### src/rtl/branch_ctrl_pkg.sv
// branch_ctrl_pkg
//   Shared definitions for the ID-stage branch sequencing logic.
//   - bctrl_state_t : controller state encoding
//   - REG_W_DEF     : default register index width
//   - ZERO_REG      : index of the hard-wired zero register
package branch_ctrl_pkg;

  typedef enum logic [1:0] {
    BCTRL_IDLE = 2'd0,
    BCTRL_HAZ  = 2'd1,
    BCTRL_PEND = 2'd2
  } bctrl_state_t;

  localparam int REG_W_DEF = 5;
  localparam int ZERO_REG  = 0;

endpackage

### src/rtl/branch_hazard_det.sv
// branch_hazard_det
//   Combinational read-after-write hazard check for the source registers of
//   a branch/jump sitting in ID.
//   Ports:
//     id_valid, id_is_cti      : ID holds a valid branch/jump
//     id_uses_rs, id_uses_rt   : which sources the instruction reads
//     id_rs, id_rt             : source register indices
//     ex_wreg, ex_dest         : EX-stage register write
//     mem_load, mem_dest       : MEM-stage load destination
//     hz                       : operands not yet available
module branch_hazard_det
  import branch_ctrl_pkg::*;
#(
  parameter int REG_W = REG_W_DEF
) (
  input  logic             id_valid,
  input  logic             id_is_cti,
  input  logic             id_uses_rs,
  input  logic             id_uses_rt,
  input  logic [REG_W-1:0] id_rs,
  input  logic [REG_W-1:0] id_rt,
  input  logic             ex_wreg,
  input  logic [REG_W-1:0] ex_dest,
  input  logic             mem_load,
  input  logic [REG_W-1:0] mem_dest,
  output logic             hz
);

  logic rs_match;
  logic rt_match;

  // Register 0 is constant, so it can never be the subject of a RAW hazard.
  assign rs_match = (id_rs != REG_W'(ZERO_REG)) &&
                    ((ex_wreg && (ex_dest == id_rs)) || (mem_load && (mem_dest == id_rs)));
  assign rt_match = (id_rt != REG_W'(ZERO_REG)) &&
                    ((ex_wreg && (ex_dest == id_rt)) || (mem_load && (mem_dest == id_rt)));

  assign hz = id_valid && id_is_cti &&
              ((id_uses_rs && rs_match) || (id_uses_rt && rt_match));

endmodule

### src/rtl/branch_ctrl.sv
// branch_ctrl
//   Sequencing controller for the ID-stage branch generator: stalls IF/ID on
//   branch operand hazards, qualifies the taken decision and delivers the PC
//   redirect, holding it across fetch back-pressure.
//   Ports:
//     clk, rst_n                 : clock, async active-low reset
//     id_*                       : ID-stage instruction info
//     ex_wreg/ex_dest            : EX-stage register write
//     mem_load/mem_dest          : MEM-stage load
//     bg_flag/bg_addr            : BranchGen decision and target
//     if_ready                   : fetch accepts a redirect this cycle
//     flush                      : CP0 exception/eret flush
//     stall_pc/stall_if/bubble_ex: hazard stall controls
//     redir_valid/redir_addr     : redirect request to fetch
//     busy                       : controller not idle
//   Optional build macro BRANCH_CTRL_STATS_EN adds stat_taken,
//   stat_not_taken and stat_stall_cyc counters.
//
//   state      | meaning
//   -----------+-----------------------------------------------------------
//   BCTRL_IDLE | no stall, no pending redirect; resolves branches in ID
//   BCTRL_HAZ  | stalling on a source hazard; resolves once it clears
//   BCTRL_PEND | taken redirect waiting for fetch to accept it
module branch_ctrl
  import branch_ctrl_pkg::*;
#(
  parameter int ADDR_W = 32,
  parameter int REG_W  = REG_W_DEF,
  parameter int STAT_W = 32
) (
  input  logic              clk,
  input  logic              rst_n,
  input  logic              id_valid,
  input  logic              id_is_cti,
  input  logic              id_uses_rs,
  input  logic              id_uses_rt,
  input  logic [REG_W-1:0]  id_rs,
  input  logic [REG_W-1:0]  id_rt,
  input  logic              ex_wreg,
  input  logic [REG_W-1:0]  ex_dest,
  input  logic              mem_load,
  input  logic [REG_W-1:0]  mem_dest,
  input  logic              bg_flag,
  input  logic [ADDR_W-1:0] bg_addr,
  input  logic              if_ready,
  input  logic              flush,
  output logic              stall_pc,
  output logic              stall_if,
  output logic              bubble_ex,
  output logic              redir_valid,
  output logic [ADDR_W-1:0] redir_addr,
  output logic              busy
`ifdef BRANCH_CTRL_STATS_EN
  ,
  output logic [STAT_W-1:0] stat_taken,
  output logic [STAT_W-1:0] stat_not_taken,
  output logic [STAT_W-1:0] stat_stall_cyc
`endif
);

  bctrl_state_t      state;
  bctrl_state_t      state_nxt;
  logic [ADDR_W-1:0] pend_addr;
  logic              pend_load;
  logic              hz;
  logic              res;
  logic              taken;

  branch_hazard_det #(.REG_W(REG_W)) u_hazard_det (
    .id_valid   (id_valid),
    .id_is_cti  (id_is_cti),
    .id_uses_rs (id_uses_rs),
    .id_uses_rt (id_uses_rt),
    .id_rs      (id_rs),
    .id_rt      (id_rt),
    .ex_wreg    (ex_wreg),
    .ex_dest    (ex_dest),
    .mem_load   (mem_load),
    .mem_dest   (mem_dest),
    .hz         (hz)
  );

  // BranchGen's decision is only meaningful once the operands are valid.
  assign res   = id_valid && id_is_cti && !hz;
  assign taken = res && bg_flag;

  always_ff @(posedge clk or negedge rst_n) begin
    if (!rst_n) begin
      state     <= BCTRL_IDLE;
      pend_addr <= '0;
    end else begin
      state <= state_nxt;
      if (pend_load) pend_addr <= bg_addr;
    end
  end

  // HAZ resolves exactly like IDLE once hz drops, so both share one arm.
  // In PEND a new cti is a delay-slot branch and is deliberately ignored.
  always_comb begin
    state_nxt = state;
    pend_load = 1'b0;
    if (flush) begin
      state_nxt = BCTRL_IDLE;
    end else begin
      case (state)
        BCTRL_IDLE, BCTRL_HAZ: begin
          if (hz) begin
            state_nxt = BCTRL_HAZ;
          end else if (taken && !if_ready) begin
            state_nxt = BCTRL_PEND;
            pend_load = 1'b1;
          end else begin
            state_nxt = BCTRL_IDLE;
          end
        end
        BCTRL_PEND: begin
          if (if_ready) state_nxt = BCTRL_IDLE;
        end
        default: state_nxt = BCTRL_IDLE;
      endcase
    end
  end

  always_comb begin
    stall_pc    = 1'b0;
    stall_if    = 1'b0;
    bubble_ex   = 1'b0;
    redir_valid = 1'b0;
    redir_addr  = '0;
    if (!flush) begin
      case (state)
        BCTRL_IDLE, BCTRL_HAZ: begin
          if (hz) begin
            stall_pc  = 1'b1;
            stall_if  = 1'b1;
            bubble_ex = 1'b1;
          end else if (taken && if_ready) begin
            redir_valid = 1'b1;
            redir_addr  = bg_addr;
          end
        end
        BCTRL_PEND: begin
          redir_valid = 1'b1;
          redir_addr  = pend_addr;
        end
        default: ;
      endcase
    end
  end

  assign busy = (state != BCTRL_IDLE);

`ifdef BRANCH_CTRL_STATS_EN
  // A resolve only counts where the controller acts on it, i.e. not in PEND.
  always_ff @(posedge clk or negedge rst_n) begin
    if (!rst_n) begin
      stat_taken     <= '0;
      stat_not_taken <= '0;
      stat_stall_cyc <= '0;
    end else if (!flush) begin
      if (res && (state != BCTRL_PEND)) begin
        if (bg_flag) stat_taken     <= stat_taken + STAT_W'(1);
        else         stat_not_taken <= stat_not_taken + STAT_W'(1);
      end
      if (stall_pc) stat_stall_cyc <= stat_stall_cyc + STAT_W'(1);
    end
  end
`else
  // STAT_W only sizes the statistics counters; keep it referenced so the
  // parameter list stays identical between builds.
  if (STAT_W < 1) begin : g_stat_w_unused
  end
`endif

endmodule

### config.mk
export PLATFORM = ihp-sg13g2
export DESIGN_NAME = branch_ctrl
export DESIGN_NICKNAME = d
export VERILOG_FILES = /design/src/rtl/branch_ctrl_pkg.sv /design/src/rtl/branch_hazard_det.sv /design/src/rtl/branch_ctrl.sv
export SDC_FILE = /design/constraint.sdc
export NUM_CORES = 1
export LEC_CHECK = 0
export CORE_MARGIN = 20
export CORE_UTILIZATION = 55
export CTS_CLUSTER_DIAMETER = 50
export DETAILED_ROUTE_END_ITERATION = 10
export DONT_BUFFER_PORTS = 1
export HOLD_SLACK_MARGIN = 0.03
export PLACE_DENSITY = 0.81
export SYNTH_ARGS = -nofsm -noshare
export SYNTH_HDL_FRONTEND = slang
export SYNTH_SLANG_ARGS = --single-unit
### constraint.sdc
create_clock -name clk -period 1.4 [get_ports clk]
set_clock_uncertainty 0.15 [all_clocks]
set_input_delay 0.21 -clock clk [delete_from_list [all_inputs] [get_ports clk]]
set_output_delay 0.21 -clock clk [all_outputs]
set_load 0.03 [all_outputs]
==> results of run 1 <==
cell usage after synthesis, drive strengths merged:
cell type   n
a21o        2
a21oi      33
and2       33
buf        29
dfrbpq     34
inv         1
mux2       32
nand2      35
nand2b      1
nand3       4
nand4      34
nor2        1
nor2b       1
nor3        1
nor4        6
o21ai       2
or2         1
or4         2
xnor2       4
xor2       16
power groups by stage:
stage / Combinational [mW] / Clock (mW) / Sequential, mW
2_1_floorplan: 0.252 / 0 / 1.66
3_3_place_gp: 0.280 / 0 / 1.67
3_5_place_dp: 0.291 / 0 / 1.68
4_1_cts: 0.371 / 0.504 / 1.67
5_1_grt: 0.432 / 0.551 / 1.68
6_report: 0.407 / 0.500 / 1.67
tightest hold or removal path, stage by stage:
cell,delay [ns]
nand2_1,0.05
buf_1,0.10
nor4_1,0.04
state kept, by name (all words and copies together) (netlist names):
| name | flops |
|---|---|
| state | 2 |
| pend_addr | 32 |
what timing repair did:
item	CTS	global route
pin swaps	13	21
resized for setup	7	25
setup endpoints to repair	36	62
hold buffers	35	0
setup buffers	5	11
endpoints found under the hold margin	68	0
worst min-delay path by stage:
stage | startpoint | cells past startpoint | end | slack [ns]
2_1_floorplan | pend_addr[11]$_DFFE_PN0P_ | 1 | pend_addr[11]$_DFFE_PN0P_ | 0.15
3_3_place_gp | pend_addr[0]$_DFFE_PN0P_ | 1 | pend_addr[0]$_DFFE_PN0P_ | 0.16
3_5_place_dp | pend_addr[27]$_DFFE_PN0P_ | 1 | pend_addr[27]$_DFFE_PN0P_ | 0.16
4_1_cts | id_valid | 3 | state[0]$_DFFE_PN0P_ | 0.05
5_1_grt | id_valid | 3 | state[0]$_DFFE_PN0P_ | 0.06
6_report | id_valid | 3 | state[0]$_DFFE_PN0P_ | 0.07
kinds of logic (layout without fill, tap and decap cells):
family,Yosys count,after routing,synth area share (%)
compound gates,37,37,7.90
xor+xnor,20,20,6.65
buf+inv,30,108,8.69
flops,34,34,38.2
mux,32,32,13.3
simple gates,119,119,25.3
per-layer routing:
metal / vias to the layer above / part of all wire (%) / GRT usage, %
Metal1: 1141 / - / -
Metal2: 1170 / 55 / 26.8
Metal3: 98 / 39 / 13.3
Metal4: 0 / 5.2 / 0.544
Metal5: - / 0 / 0
through the flow:
stage	worst slack, ns	power, mW	setup TNS, ns	util, %	instance area [sq um]
after floorplan	-0.282	1.91	-2.66	-	4540
after global placement	-0.143	1.95	-6.92	65.4	4830
after detailed placement	-0.172	1.97	-8.09	65.4	4830
after CTS	-0.166	2.54	-8.60	76.6	5650
after global routing	-0.303	2.67	-9.78	82.2	6070
final	-0.241	2.58	-8.52	82.2	6070
final cells by class:
cell class                      count  share of cell area (%)
Inverter                            1                  0.0897
Multi-Input combinational cell    208                    41.8
Clock buffer                        9                    2.15
Timing Repair Buffer               92                    27.9
Sequential cell                    34                    27.5
Clock inverter                      6                   0.538
==> results by group, run 1 <==
Synthesis
  • Sequential share of the synthesized area: 38.2%
  • Yosys cell types: 23
  • Area share of the largest cell type after synthesis: 38.2%
  • Flops & latches, synth: 34
  • Post-Syn Area per Cell: 16.0 sq um
  • Yosys top cell by area: dfrbpq_1
  • Net Count, Synth: 335
  • Top post-synthesis cells by area: dfrbpq_1, mux2_1, nand4_1
  • Mapped Cells: 272
  • Ys Warns: 1
  • Synth Cell Area: 4370 sq um

Detailed routing
  • Post-route Metal2 wirelength: 6.92 mm
  • Vias: 2409
  • Initial DRC Count: 202
  • ANT nets after route: 0
  • Metal3 WL: 4.94 mm
  • DRC violations left: 0
  • Routed wire per std cell: 35.8 um
  • Metal4 routed WL: 651 um
  • DRT Wirelength: 12.5 mm
  • DRT Pass-1 Iters: 4
  • Via density per instance: 6.88

Timing
  • Endpoints failing setup: 67
  • Hold WS: 0.0684 ns
  • Final WS setup: -0.241 ns
  • Highest clock rate: 609 MHz
  • Period utilization: 117%
  • Tmin final: 1.64 ns
  • RSZ-0062 raised after global routing: true
  • Max-fanout violation count: 0
  • Final hold vios: 0
  • Slew of the pin with the lowest slew margin: 0.267 ns
  • Slew HR: 89.3%
  • Slew Viols, Final: 0

Floorplanning
  • Initial Util: 59.1%
  • Rows: 22
  • Total core area: 7380 sq um
  • Die Ht: 129 um
  • Die Width: 129 um
  • Die area: 16700 sq um
  • Tapcells: 0
  • IO Count: 100

Pwr
  • Power per cell area: 425 nW/um^2
  • Maximum vdd drop: 6.80 mV
  • Switching fraction of total power: 18.4%
  • Clk network pwr share: 19.4%
  • LEAKAGE: 148 nW
  • Sequential Power Share: 64.8%
  • Pint: 2.10 mW
  • Sw Pwr: 475 uW
  • Comb power frac: 15.8%

Finish
  • Antenna fix cells: 0
  • Area grow syn2layout: 39.1%
  • Register area: 1670 sq um
  • Multi-input gate area: 2540 sq um
  • Commonest non-fill, non-tap cells in the layout: nand2_1, dlygate4sd3_1, nand4_1
  • Final cell count without fillers: 350
  • Fillcell total: 247
  • Layout cell share with drive strength beyond 1: 24.9%
  • Post-layout nets: 409

Global routing
  • Largest net degree at the start of global routing: 36
  • GRT Overall Usage: 9.73%
  • Initial antenna violation count: 0
  • First-pass GRT wire length: 17.3 mm
  • Number of global-route vias before repair: 2339
  • Grt ovf: 0

Run status
  • Failing checks: negative setup slack
  • Status: finished, violations left

Critical path
  • Critical Path Start Type: input pin
  • WP data arrival: 1.28 ns
  • Critical path startpoint: id_rs[3]
  • Crit path to: redir_addr[7]
  • WS Path Type: input pin to output pin
  • Slowest CP cell: nor4_1
  • WP data required: 1.04 ns
  • Critical path, cell by cell: xor2_1 > nor4_1 > nand3_1 > a21o_2 > buf_8 > buf_16 > buf_1 > nand4_1 > a21oi_2
  • Reg-to-reg slack, setup: 0.03 ns
  • CP endpoint kind: output pin
  • Crit path largest cell delay: 0.21 ns
  • Critical path fanouts, max: 8
  • WP buf/inv: 3
  • Register-to-Register Path Depth: 7
  • FF-to-FF End: pend_addr[9]$_DFFE_PN0P_
  • Family with the most delay on the worst path: simple AND/OR/NAND/NOR gates
  • CP Depth: 9
  • Worst R2R Start: state[1]$_DFFE_PN0P_

Placed design
  • Port buffer count: 0
  • Dpl cells: 279
  • Post-DP HPWL: 7.75 mm
  • Gp weighted congestion: 0.578

Clock tree
  • Worst-Skew Late Latency: 0.23 ns
  • CTS sink cnt: 34
  • CTS tree: built
  • Clock slew at reported path FFs: 0.04 ns
  • CTS Buf Count: 9
  • Max Root-Sink Buffers: 2
  • CTS root buf: buf_4
  • H-tree depth: 3

Job
  • Max cap viols: 0

Worst hold path
  • Worst hold path type: input pin to flip-flop
(Power assumes the default switching activity.)
==> inputs of run 2 (changes only) <==
--- a/config.mk
+++ b/config.mk
@@ -12,6 +12,7 @@
 export DONT_BUFFER_PORTS = 1
 export HOLD_SLACK_MARGIN = 0.03
 export PLACE_DENSITY = 0.81
+export REMOVE_ABC_BUFFERS = 1
 export SYNTH_ARGS = -nofsm -noshare
 export SYNTH_HDL_FRONTEND = slang
 export SYNTH_SLANG_ARGS = --single-unit
==> run 2 against run 1 <==
Against the previous run: the flow still finishes with violations (negative setup slack); via count is 15% higher; routed wire length is 22% higher; global-route usage is 1.3 points higher; cell count is 10% higher; first-iteration DRC count is 20% higher; non-clock buffer count is 36 higher; critical path depth is 2 lower; highest routed layer is now Metal5.
==> results by group, run 2 (synthesis gave the netlist of run 1 again) <==
Floorplanning
  • Die Width: 129 um (unchanged)
  • Total core area: 7380 sq um (unchanged)
  • Rows: 22 (unchanged)
  • Initial Util: 59.1% (unchanged)
  • IO Count: 100 (unchanged)
  • Die Ht: 129 um (unchanged)
  • Die area: 16700 sq um (unchanged)
  • Tapcells: 0 (unchanged)

Detailed routing
  • Vias: 2761 (+15%)
  • DRT Pass-1 Iters: 4 (unchanged)
  • DRC violations left: 0 (unchanged)
  • Via density per instance: 7.15 (+3.9%)
  • ANT nets after route: 0 (unchanged)
  • Initial DRC Count: 243 (+20%)
  • DRT Wirelength: 15.3 mm (+22%)
  • Routed wire per std cell: 39.6 um (+11%)

Critical path
  • CP endpoint kind: output pin
  • Reg-to-reg slack, setup: 0.06 ns (+0.03 ns)
  • Critical path fanouts, max: 8 (unchanged)
  • Critical Path Start Type: flip-flop
  • FF-to-FF End: pend_addr[6]$_DFFE_PN0P_
  • Crit path to: redir_addr[0]
  • Critical path startpoint: state[1]$_DFFE_PN0P_
  • Worst R2R Start: state[1]$_DFFE_PN0P_
  • WP data required: 1.04 ns (about the same)
  • Register-to-Register Path Depth: 7 (unchanged)
  • WP data arrival: 1.32 ns (+0.04 ns)
  • WS Path Type: flip-flop to output pin

Placed design
  • Port buffer count: 0 (unchanged)
  • Post-DP HPWL: 8.14 mm (+5.0%)
  • Place WS: -0.226 ns (-0.0545 ns)
  • Gp weighted congestion: 0.559 (-3.4%)

Clock tree
  • Max Root-Sink Buffers: 2 (unchanged)
  • CTS root buf: buf_4
  • CTS tree: built
  • Worst-Skew Late Latency: 0.23 ns (about the same)
  • H-tree depth: 3 (unchanged)
  • CTS sink cnt: 34 (unchanged)
  • CTS Buf Count: 9 (unchanged)
  • Clock slew at reported path FFs: 0.05 ns (about the same)

Finish
  • Final Util: 92.6% (+10 points)
  • Biggest regs: pend_addr: 32 flops, state: 2 flops
  • Max FFs per register: 32 (unchanged)
  • Commonest non-fill, non-tap cells in the layout: buf_8, nand2_1, dlygate4sd3_1
  • Layout cell share with drive strength beyond 1: 32.9% (+8.0 points)
  • Commonest non-fill, non-tap cell in the layout: buf_8
  • Antenna fix cells: 0 (unchanged)
  • Post-layout nets: 445 (+8.8%)
  • Biggest register: pend_addr
  • Area grow syn2layout: 56.6%
  • Fillcell total: 138 (-44%)

Run status
  • Failing checks: negative setup slack
  • Status: finished, violations left

Global routing
  • GRT Overall Usage: 11.0% (+1.3 points)
  • First-pass GRT wire length: 20.0 mm (+16%)
  • Number of global-route vias before repair: 2717 (+16%)
  • Grt ovf: 0 (unchanged)
  • Initial antenna violation count: 0 (unchanged)
  • Largest net degree at the start of global routing: 36 (unchanged)

Timing
  • Max-fanout violation count: 0 (unchanged)
  • Final hold vios: 0 (unchanged)
  • RSZ-0062 raised after global routing: true
  • Slew HR: 90.1% (+0.73 points)
  • Highest clock rate: 595 MHz (-2.3%)
  • Period utilization: 120% (+2.8 points)
  • Final WS setup: -0.281 ns (-0.0394 ns)
  • Endpoints failing setup: 69 (+3.0%)
  • Slew Viols, Final: 0 (unchanged)
  • Slew of the pin with the lowest slew margin: 0.249 ns (-0.0184 ns)
  • Tmin final: 1.68 ns (+0.0394 ns)

Worst hold path
  • Worst hold path type: input pin to flip-flop
  • Hold path depth: 3 (unchanged)

Pwr
  • Maximum vdd drop: 3.01 mV (-56%)
  • Power per cell area: 390 nW/um^2 (-8.2%)
  • LEAKAGE: 136 nW (-8.2%)

Job
  • Max cap viols: 0 (unchanged)
[run 2: per-stage QoR]
| stage | hold slack [ns] | power (mW) | setup TNS (ns) | area (sq um) | instances |
|---|---|---|---|---|---|
| after global placement | 0.154 | 1.97 | -10.38 | 5310 | 316 |
| after detailed placement | 0.155 | 1.99 | -12.31 | 5310 | 316 |
| after floorplan | 0.121 | 1.88 | -65.50 | 3990 | 243 |
| after CTS | 0.0449 | 2.58 | -9.88 | 6480 | 376 |
| after global routing | 0.0847 | 2.74 | -16.28 | 6830 | 386 |
| final | 0.0850 | 2.67 | -11.92 | 6830 | 386 |
[run 2: layout make-up]
cell class	count	area (sq um)	share of cell area (%)
inverters	1	5.44	0.0796
repair buffers	128	2440	35.7
multi-input cells	208	2560	37.4
flip-flops and latches	34	1670	24.4
clock buffers	9	131	1.91
clock inverters	6	32.7	0.478
[run 2: worst min-delay path by stage]
stage	start	endpoint	slack, ns
2_1_floorplan	flush	state[0]$_DFFE_PN0P_	0.12
3_3_place_gp	flush	state[0]$_DFFE_PN0P_	0.15
6_report	id_valid	state[0]$_DFFE_PN0P_	0.08
3_5_place_dp	flush	state[0]$_DFFE_PN0P_	0.16
4_1_cts	id_valid	state[0]$_DFFE_PN0P_	0.04
5_1_grt	id_valid	state[0]$_DFFE_PN0P_	0.08
[run 2: critical path: stages, from the launching register on]
cell,delay [ns]
dfrbpq_2,0.20
nor3_2,0.20
buf_2,0.14
buf_8,0.09
buf_16,0.08
nand4_1,0.16
a21oi_2,0.12
buf_8,0.10
[run 2: where the power goes]
| group | switching [mW] | internal, mW | total (mW) |
|---|---|---|---|
| Sequential | 0.0936 | 1.60 | 1.69 |
| Combinational | 0.172 | 0.290 | 0.462 |
| Clock | 0.264 | 0.249 | 0.512 |
| Total | 0.530 | 2.14 | 2.67 |
[run 2: timing repair]
action,in CTS,in global routing
setup buffers,10,5
endpoints found under the setup margin,36,76
hold buffers,35,0
gates resized for setup,47,34
pin swaps,54,41
hold endpoints to repair,68,0
[run 2: routing by layer]
metal / track usage (%) / vias up / wire [um]
Metal5: 0 / - / 56
Metal4: 0.831 / 2 / 1250
Metal2: 28.5 / 1358 / 7570
Metal3: 16.4 / 188 / 6430
Metal1: - / 1213 / -
==> inputs of run 3 (changes only) <==
--- a/config.mk
+++ b/config.mk
@@ -6,12 +6,12 @@
 export NUM_CORES = 1
 export LEC_CHECK = 0
 export CORE_MARGIN = 20
-export CORE_UTILIZATION = 55
+export CORE_UTILIZATION = 57
 export CTS_CLUSTER_DIAMETER = 50
 export DETAILED_ROUTE_END_ITERATION = 10
 export DONT_BUFFER_PORTS = 1
 export HOLD_SLACK_MARGIN = 0.03
-export PLACE_DENSITY = 0.81
+export PLACE_DENSITY = 0.83
 export REMOVE_ABC_BUFFERS = 1
 export SYNTH_ARGS = -nofsm -noshare
 export SYNTH_HDL_FRONTEND = slang
==> run 3 against run 2 <==
Against the previous run: the flow now stops in global routing; synthesized cell count did not move; synthesized area did not move.
==> results by group, run 3 <==
Run status
  • Status: stopped before the end
  • Stop stage: global routing
  • Err: [ERROR DPL-0033] detailed placement checks failed during check placement.

Placed design
  • Gp weighted congestion: 0.559 (about the same)
  • Post-DP HPWL: 8.23 mm (+1.2%)
  • Place WS: -0.248 ns (-0.0211 ns)
  • Port buffer count: 0 (unchanged)

Floorplanning
  • Die Ht: 128 um (-1.2%)
  • Die Width: 128 um (-1.2%)
  • Rows: 22 (unchanged)
  • IO Count: 100 (unchanged)
  • Initial Util: 60.4% (+1.3 points)

Global routing
  • Initial antenna violation count: 0
  • Largest net degree at the start of global routing: 36

Synthesis
  • Yosys top cell by area: dfrbpq_1
  • Area share of the largest cell type after synthesis: 38.2% (unchanged)
  • Commonest cells in the netlist: nand2_1, dfrbpq_1, nand4_1
  • Top-count cell post-synth: nand2_1
  • Ys Warns: 1 (unchanged)
  • Flops & latches, synth: 34 (unchanged)
  • Synth Flop Type: dfrbpq_1
  • Yosys cell types: 23 (unchanged)
  • Post-Syn Area per Cell: 16.0 sq um (unchanged)
  • Sequential share of the synthesized area: 38.2% (unchanged)
  • Synth Cell Area: 4370 sq um (unchanged)
  • Top post-synthesis cells by area: dfrbpq_1, mux2_1, nand4_1
  • Mapped Cells: 272 (unchanged)

Timing
  • Worst endpoint left by the global-route repair_timing run: redir_addr[21]
  • WEP type: primary output

Clock tree
  • CTS root buf: buf_4
  • CTS sink cnt: 34 (unchanged)
  • Max Root-Sink Buffers: 2 (unchanged)
  • H-tree depth: 3 (unchanged)
  • CTS Buf Count: 9 (unchanged)
==> run 3: kinds of logic after synthesis <==
group	Yosys count	synth area share (%)
simple gates	119	25.3
xor+xnor	20	6.65
mux	32	13.3
buf+inv	30	8.69
compound gates	37	7.90
flops	34	38.2
==> run 3: repair_timing <==
| action | in CTS |
|---|---|
| pin swaps | 30 |
| resized for setup | 55 |
| endpoints found under the hold margin | 68 |
| setup buffers | 12 |
| hold buffers | 35 |
| setup endpoints to repair | 38 |
==> run 3: per-stage QoR <==
| step | instances | setup TNS [ns] | area, sq um | util, % |
|---|---|---|---|---|
| after floorplan | 243 | -65.50 | 3990 | - |
| after global placement | 314 | -10.60 | 5280 | 73.1 |
| after detailed placement | 314 | -12.89 | 5280 | 73.1 |
| after CTS | 376 | -8.40 | 6520 | 90.2 |
==> inputs of run 4 (changes only) <==
--- a/config.mk
+++ b/config.mk
@@ -6,12 +6,10 @@
 export NUM_CORES = 1
 export LEC_CHECK = 0
 export CORE_MARGIN = 20
-export CORE_UTILIZATION = 57
-export CTS_CLUSTER_DIAMETER = 50
+export CORE_UTILIZATION = 40
 export DETAILED_ROUTE_END_ITERATION = 10
 export DONT_BUFFER_PORTS = 1
-export HOLD_SLACK_MARGIN = 0.03
-export PLACE_DENSITY = 0.83
+export PLACE_DENSITY_LB_ADDON = 0.15
 export REMOVE_ABC_BUFFERS = 1
 export SYNTH_ARGS = -nofsm -noshare
 export SYNTH_HDL_FRONTEND = slang
==> constraint.sdc (replaced) <==
create_clock -name clk -period 1.8 [get_ports clk]
set_clock_uncertainty 0.15 [all_clocks]
set_input_delay 0.27 -clock clk [delete_from_list [all_inputs] [get_ports clk]]
set_output_delay 0.27 -clock clk [all_outputs]
set_load 0.03 [all_outputs]
==> run 4 against run 3 <==
Against the previous run: the flow now finishes, with violations (max-fanout violations).
==> results by group, run 4 (synthesis gave the netlist of run 1 again) <==
Placed design
  • Post-DP HPWL: 7.83 mm (-4.9%)
  • Gp weighted congestion: 0.564 (+0.97%)
  • Port buffer count: 0 (unchanged)
  • Place WS: 0.0611 ns (+0.309 ns)

Global routing
  • GRT Overall Usage: 6.67%
  • Largest net degree at the start of global routing: 37
  • Number of global-route vias before repair: 2216
  • First-pass GRT wire length: 15.4 mm
  • Initial antenna violation count: 0
  • Grt ovf: 0

Clock tree
  • CTS root buf: buf_4
  • H-tree depth: 3 (unchanged)
  • Post-CTS setup buffer count: 0 (-12)
  • CTS Buf Count: 9 (unchanged)
  • Max Root-Sink Buffers: 2 (unchanged)
  • Worst-Skew Late Latency: 0.23 ns
  • CTS sink cnt: 34 (unchanged)
  • Clock slew at reported path FFs: 0.04 ns
  • CTS tree: built

Critical path
  • Critical path fanouts, max: 5
  • CP endpoint kind: output pin
  • WP data arrival: 1.29 ns
  • WS Path Type: input pin to output pin
  • WP data required: 1.38 ns
  • Critical Path Start Type: input pin

Pwr
  • Maximum vdd drop: 6.25 mV
  • LEAKAGE: 330 nW
  • Power per cell area: 346 nW/um^2

Timing
  • Tmin final: 1.71 ns
  • Slew Viols, Final: 0
  • Highest clock rate: 585 MHz
  • Max-fanout violation count: 2
  • Period utilization: 95.0%
  • Final WS setup: 0.0892 ns
  • Slew HR: 80.3%
  • RSZ-0062 raised after global routing: false
  • Endpoints failing setup: 0
  • Setup TNS: 0 ns
  • Final hold vios: 0
  • Slew of the pin with the lowest slew margin: 0.493 ns

Detailed routing
  • ANT nets after route: 0
  • DRT Wirelength: 10.5 mm
  • Initial DRC Count: 77
  • Routed wire per std cell: 29.8 um
  • Vias: 2113
  • DRT Pass-1 Iters: 4
  • DRC violations left: 0
  • Via density per instance: 6.02

Finish
  • Layout cell share with drive strength beyond 1: 18.8%
  • Area grow syn2layout: 29.1%
  • Multi-input gate area: 2360 sq um
  • Register area: 1670 sq um
  • Antenna fix cells: 0
  • Commonest non-fill, non-tap cell in the layout: nand2_1
  • Commonest non-fill, non-tap cells in the layout: nand2_1, nand4_1, dfrbpq_1
  • Post-layout nets: 410
  • Biggest register: pend_addr
  • Max FFs per register: 32
  • Biggest regs: pend_addr: 32 flops, state: 2 flops
  • Fillcell total: 583

Floorplanning
  • Total core area: 10200 sq um
  • Tapcells: 0
  • IO Count: 100 (unchanged)
  • Initial Util: 42.6% (-18 points)
  • Die Width: 144 um (+13%)
  • Rows: 26 (+18%)
  • Die area: 20900 sq um
  • Die Ht: 144 um (+13%)

Run status
  • Failing checks: max-fanout violations
  • Status: finished, violations left

Worst hold path
  • Worst hold path type: input pin to flip-flop

Job
  • Max cap viols: 0
-- run 4: final timing paths --
| kind | start | to | slack [ns] | depth (start not counted) |
|---|---|---|---|---|
| worst min register to register | pend_addr[31]$_DFFE_PN0P_ | pend_addr[31]$_DFFE_PN0P_ | 0.17 | 1 |
| worst min-delay path | bg_addr[22] | pend_addr[22]$_DFFE_PN0P_ | 0.02 | 1 |
| max in group asynchronous | rst_n | pend_addr[9]$_DFFE_PN0P_ | 0.66 | 1 |
| min in group asynchronous | rst_n | pend_addr[21]$_DFFE_PN0P_ | 0.45 | 1 |
| worst max-delay path | mem_dest[3] | stall_pc | 0.09 | 7 |
| worst max register to register | state[1]$_DFFE_PN0P_ | pend_addr[0]$_DFFE_PN0P_ | 0.45 | 6 |
-- run 4: what timing repair did --
action	4_1_cts	5_1_grt
endpoints found under the hold margin	4	36
endpoints found under the setup margin	0	29
hold buffers	2	21
resized for setup	0	8
-- run 4: layout make-up --
type	instances	share of cell area, %
timing repair buffer	93	25.6
clock buffer	9	2.32
multi-input combinational	208	41.9
clock inverter	6	0.579
sequential	34	29.5
inverter	1	0.0966
-- run 4: power by group --
part           switching (mW)  internal, mW
sequential             0.0533          1.24
combinational          0.0945         0.175
clock                   0.192         0.193
-- run 4: critical path, stage by stage --
cell     delay [ns]
xor2_1         0.10
nor4_2         0.15
nand3_1        0.10
a21o_2         0.18
and2_1         0.11
nor4_1         0.17
buf_4          0.22
-- run 4: per-layer routing --
layer   wire length [um]  track usage [%]  vias up  part of all wire, %
Metal3              5100             11.6       10                   49
Metal2              5340             15.5      964                   51
Metal5                 0                0        -                    0
Metal1                 -                -     1139                    -
Metal4                28                0        0                 0.27
-- run 4: per-stage QoR --
step	instance area [sq um]	instances	hold WS [ns]	power, mW	util [%]
2_1_floorplan	3990	243	0.149	1.46	-
3_3_place_gp	5050	313	0.159	1.53	49.4
3_5_place_dp	5050	313	0.160	1.53	49.4
4_1_cts	5250	330	0.00514	1.92	51.3
5_1_grt	5640	351	0.000440	2.03	55.1
6_report	5640	351	0.0164	1.95	55.1
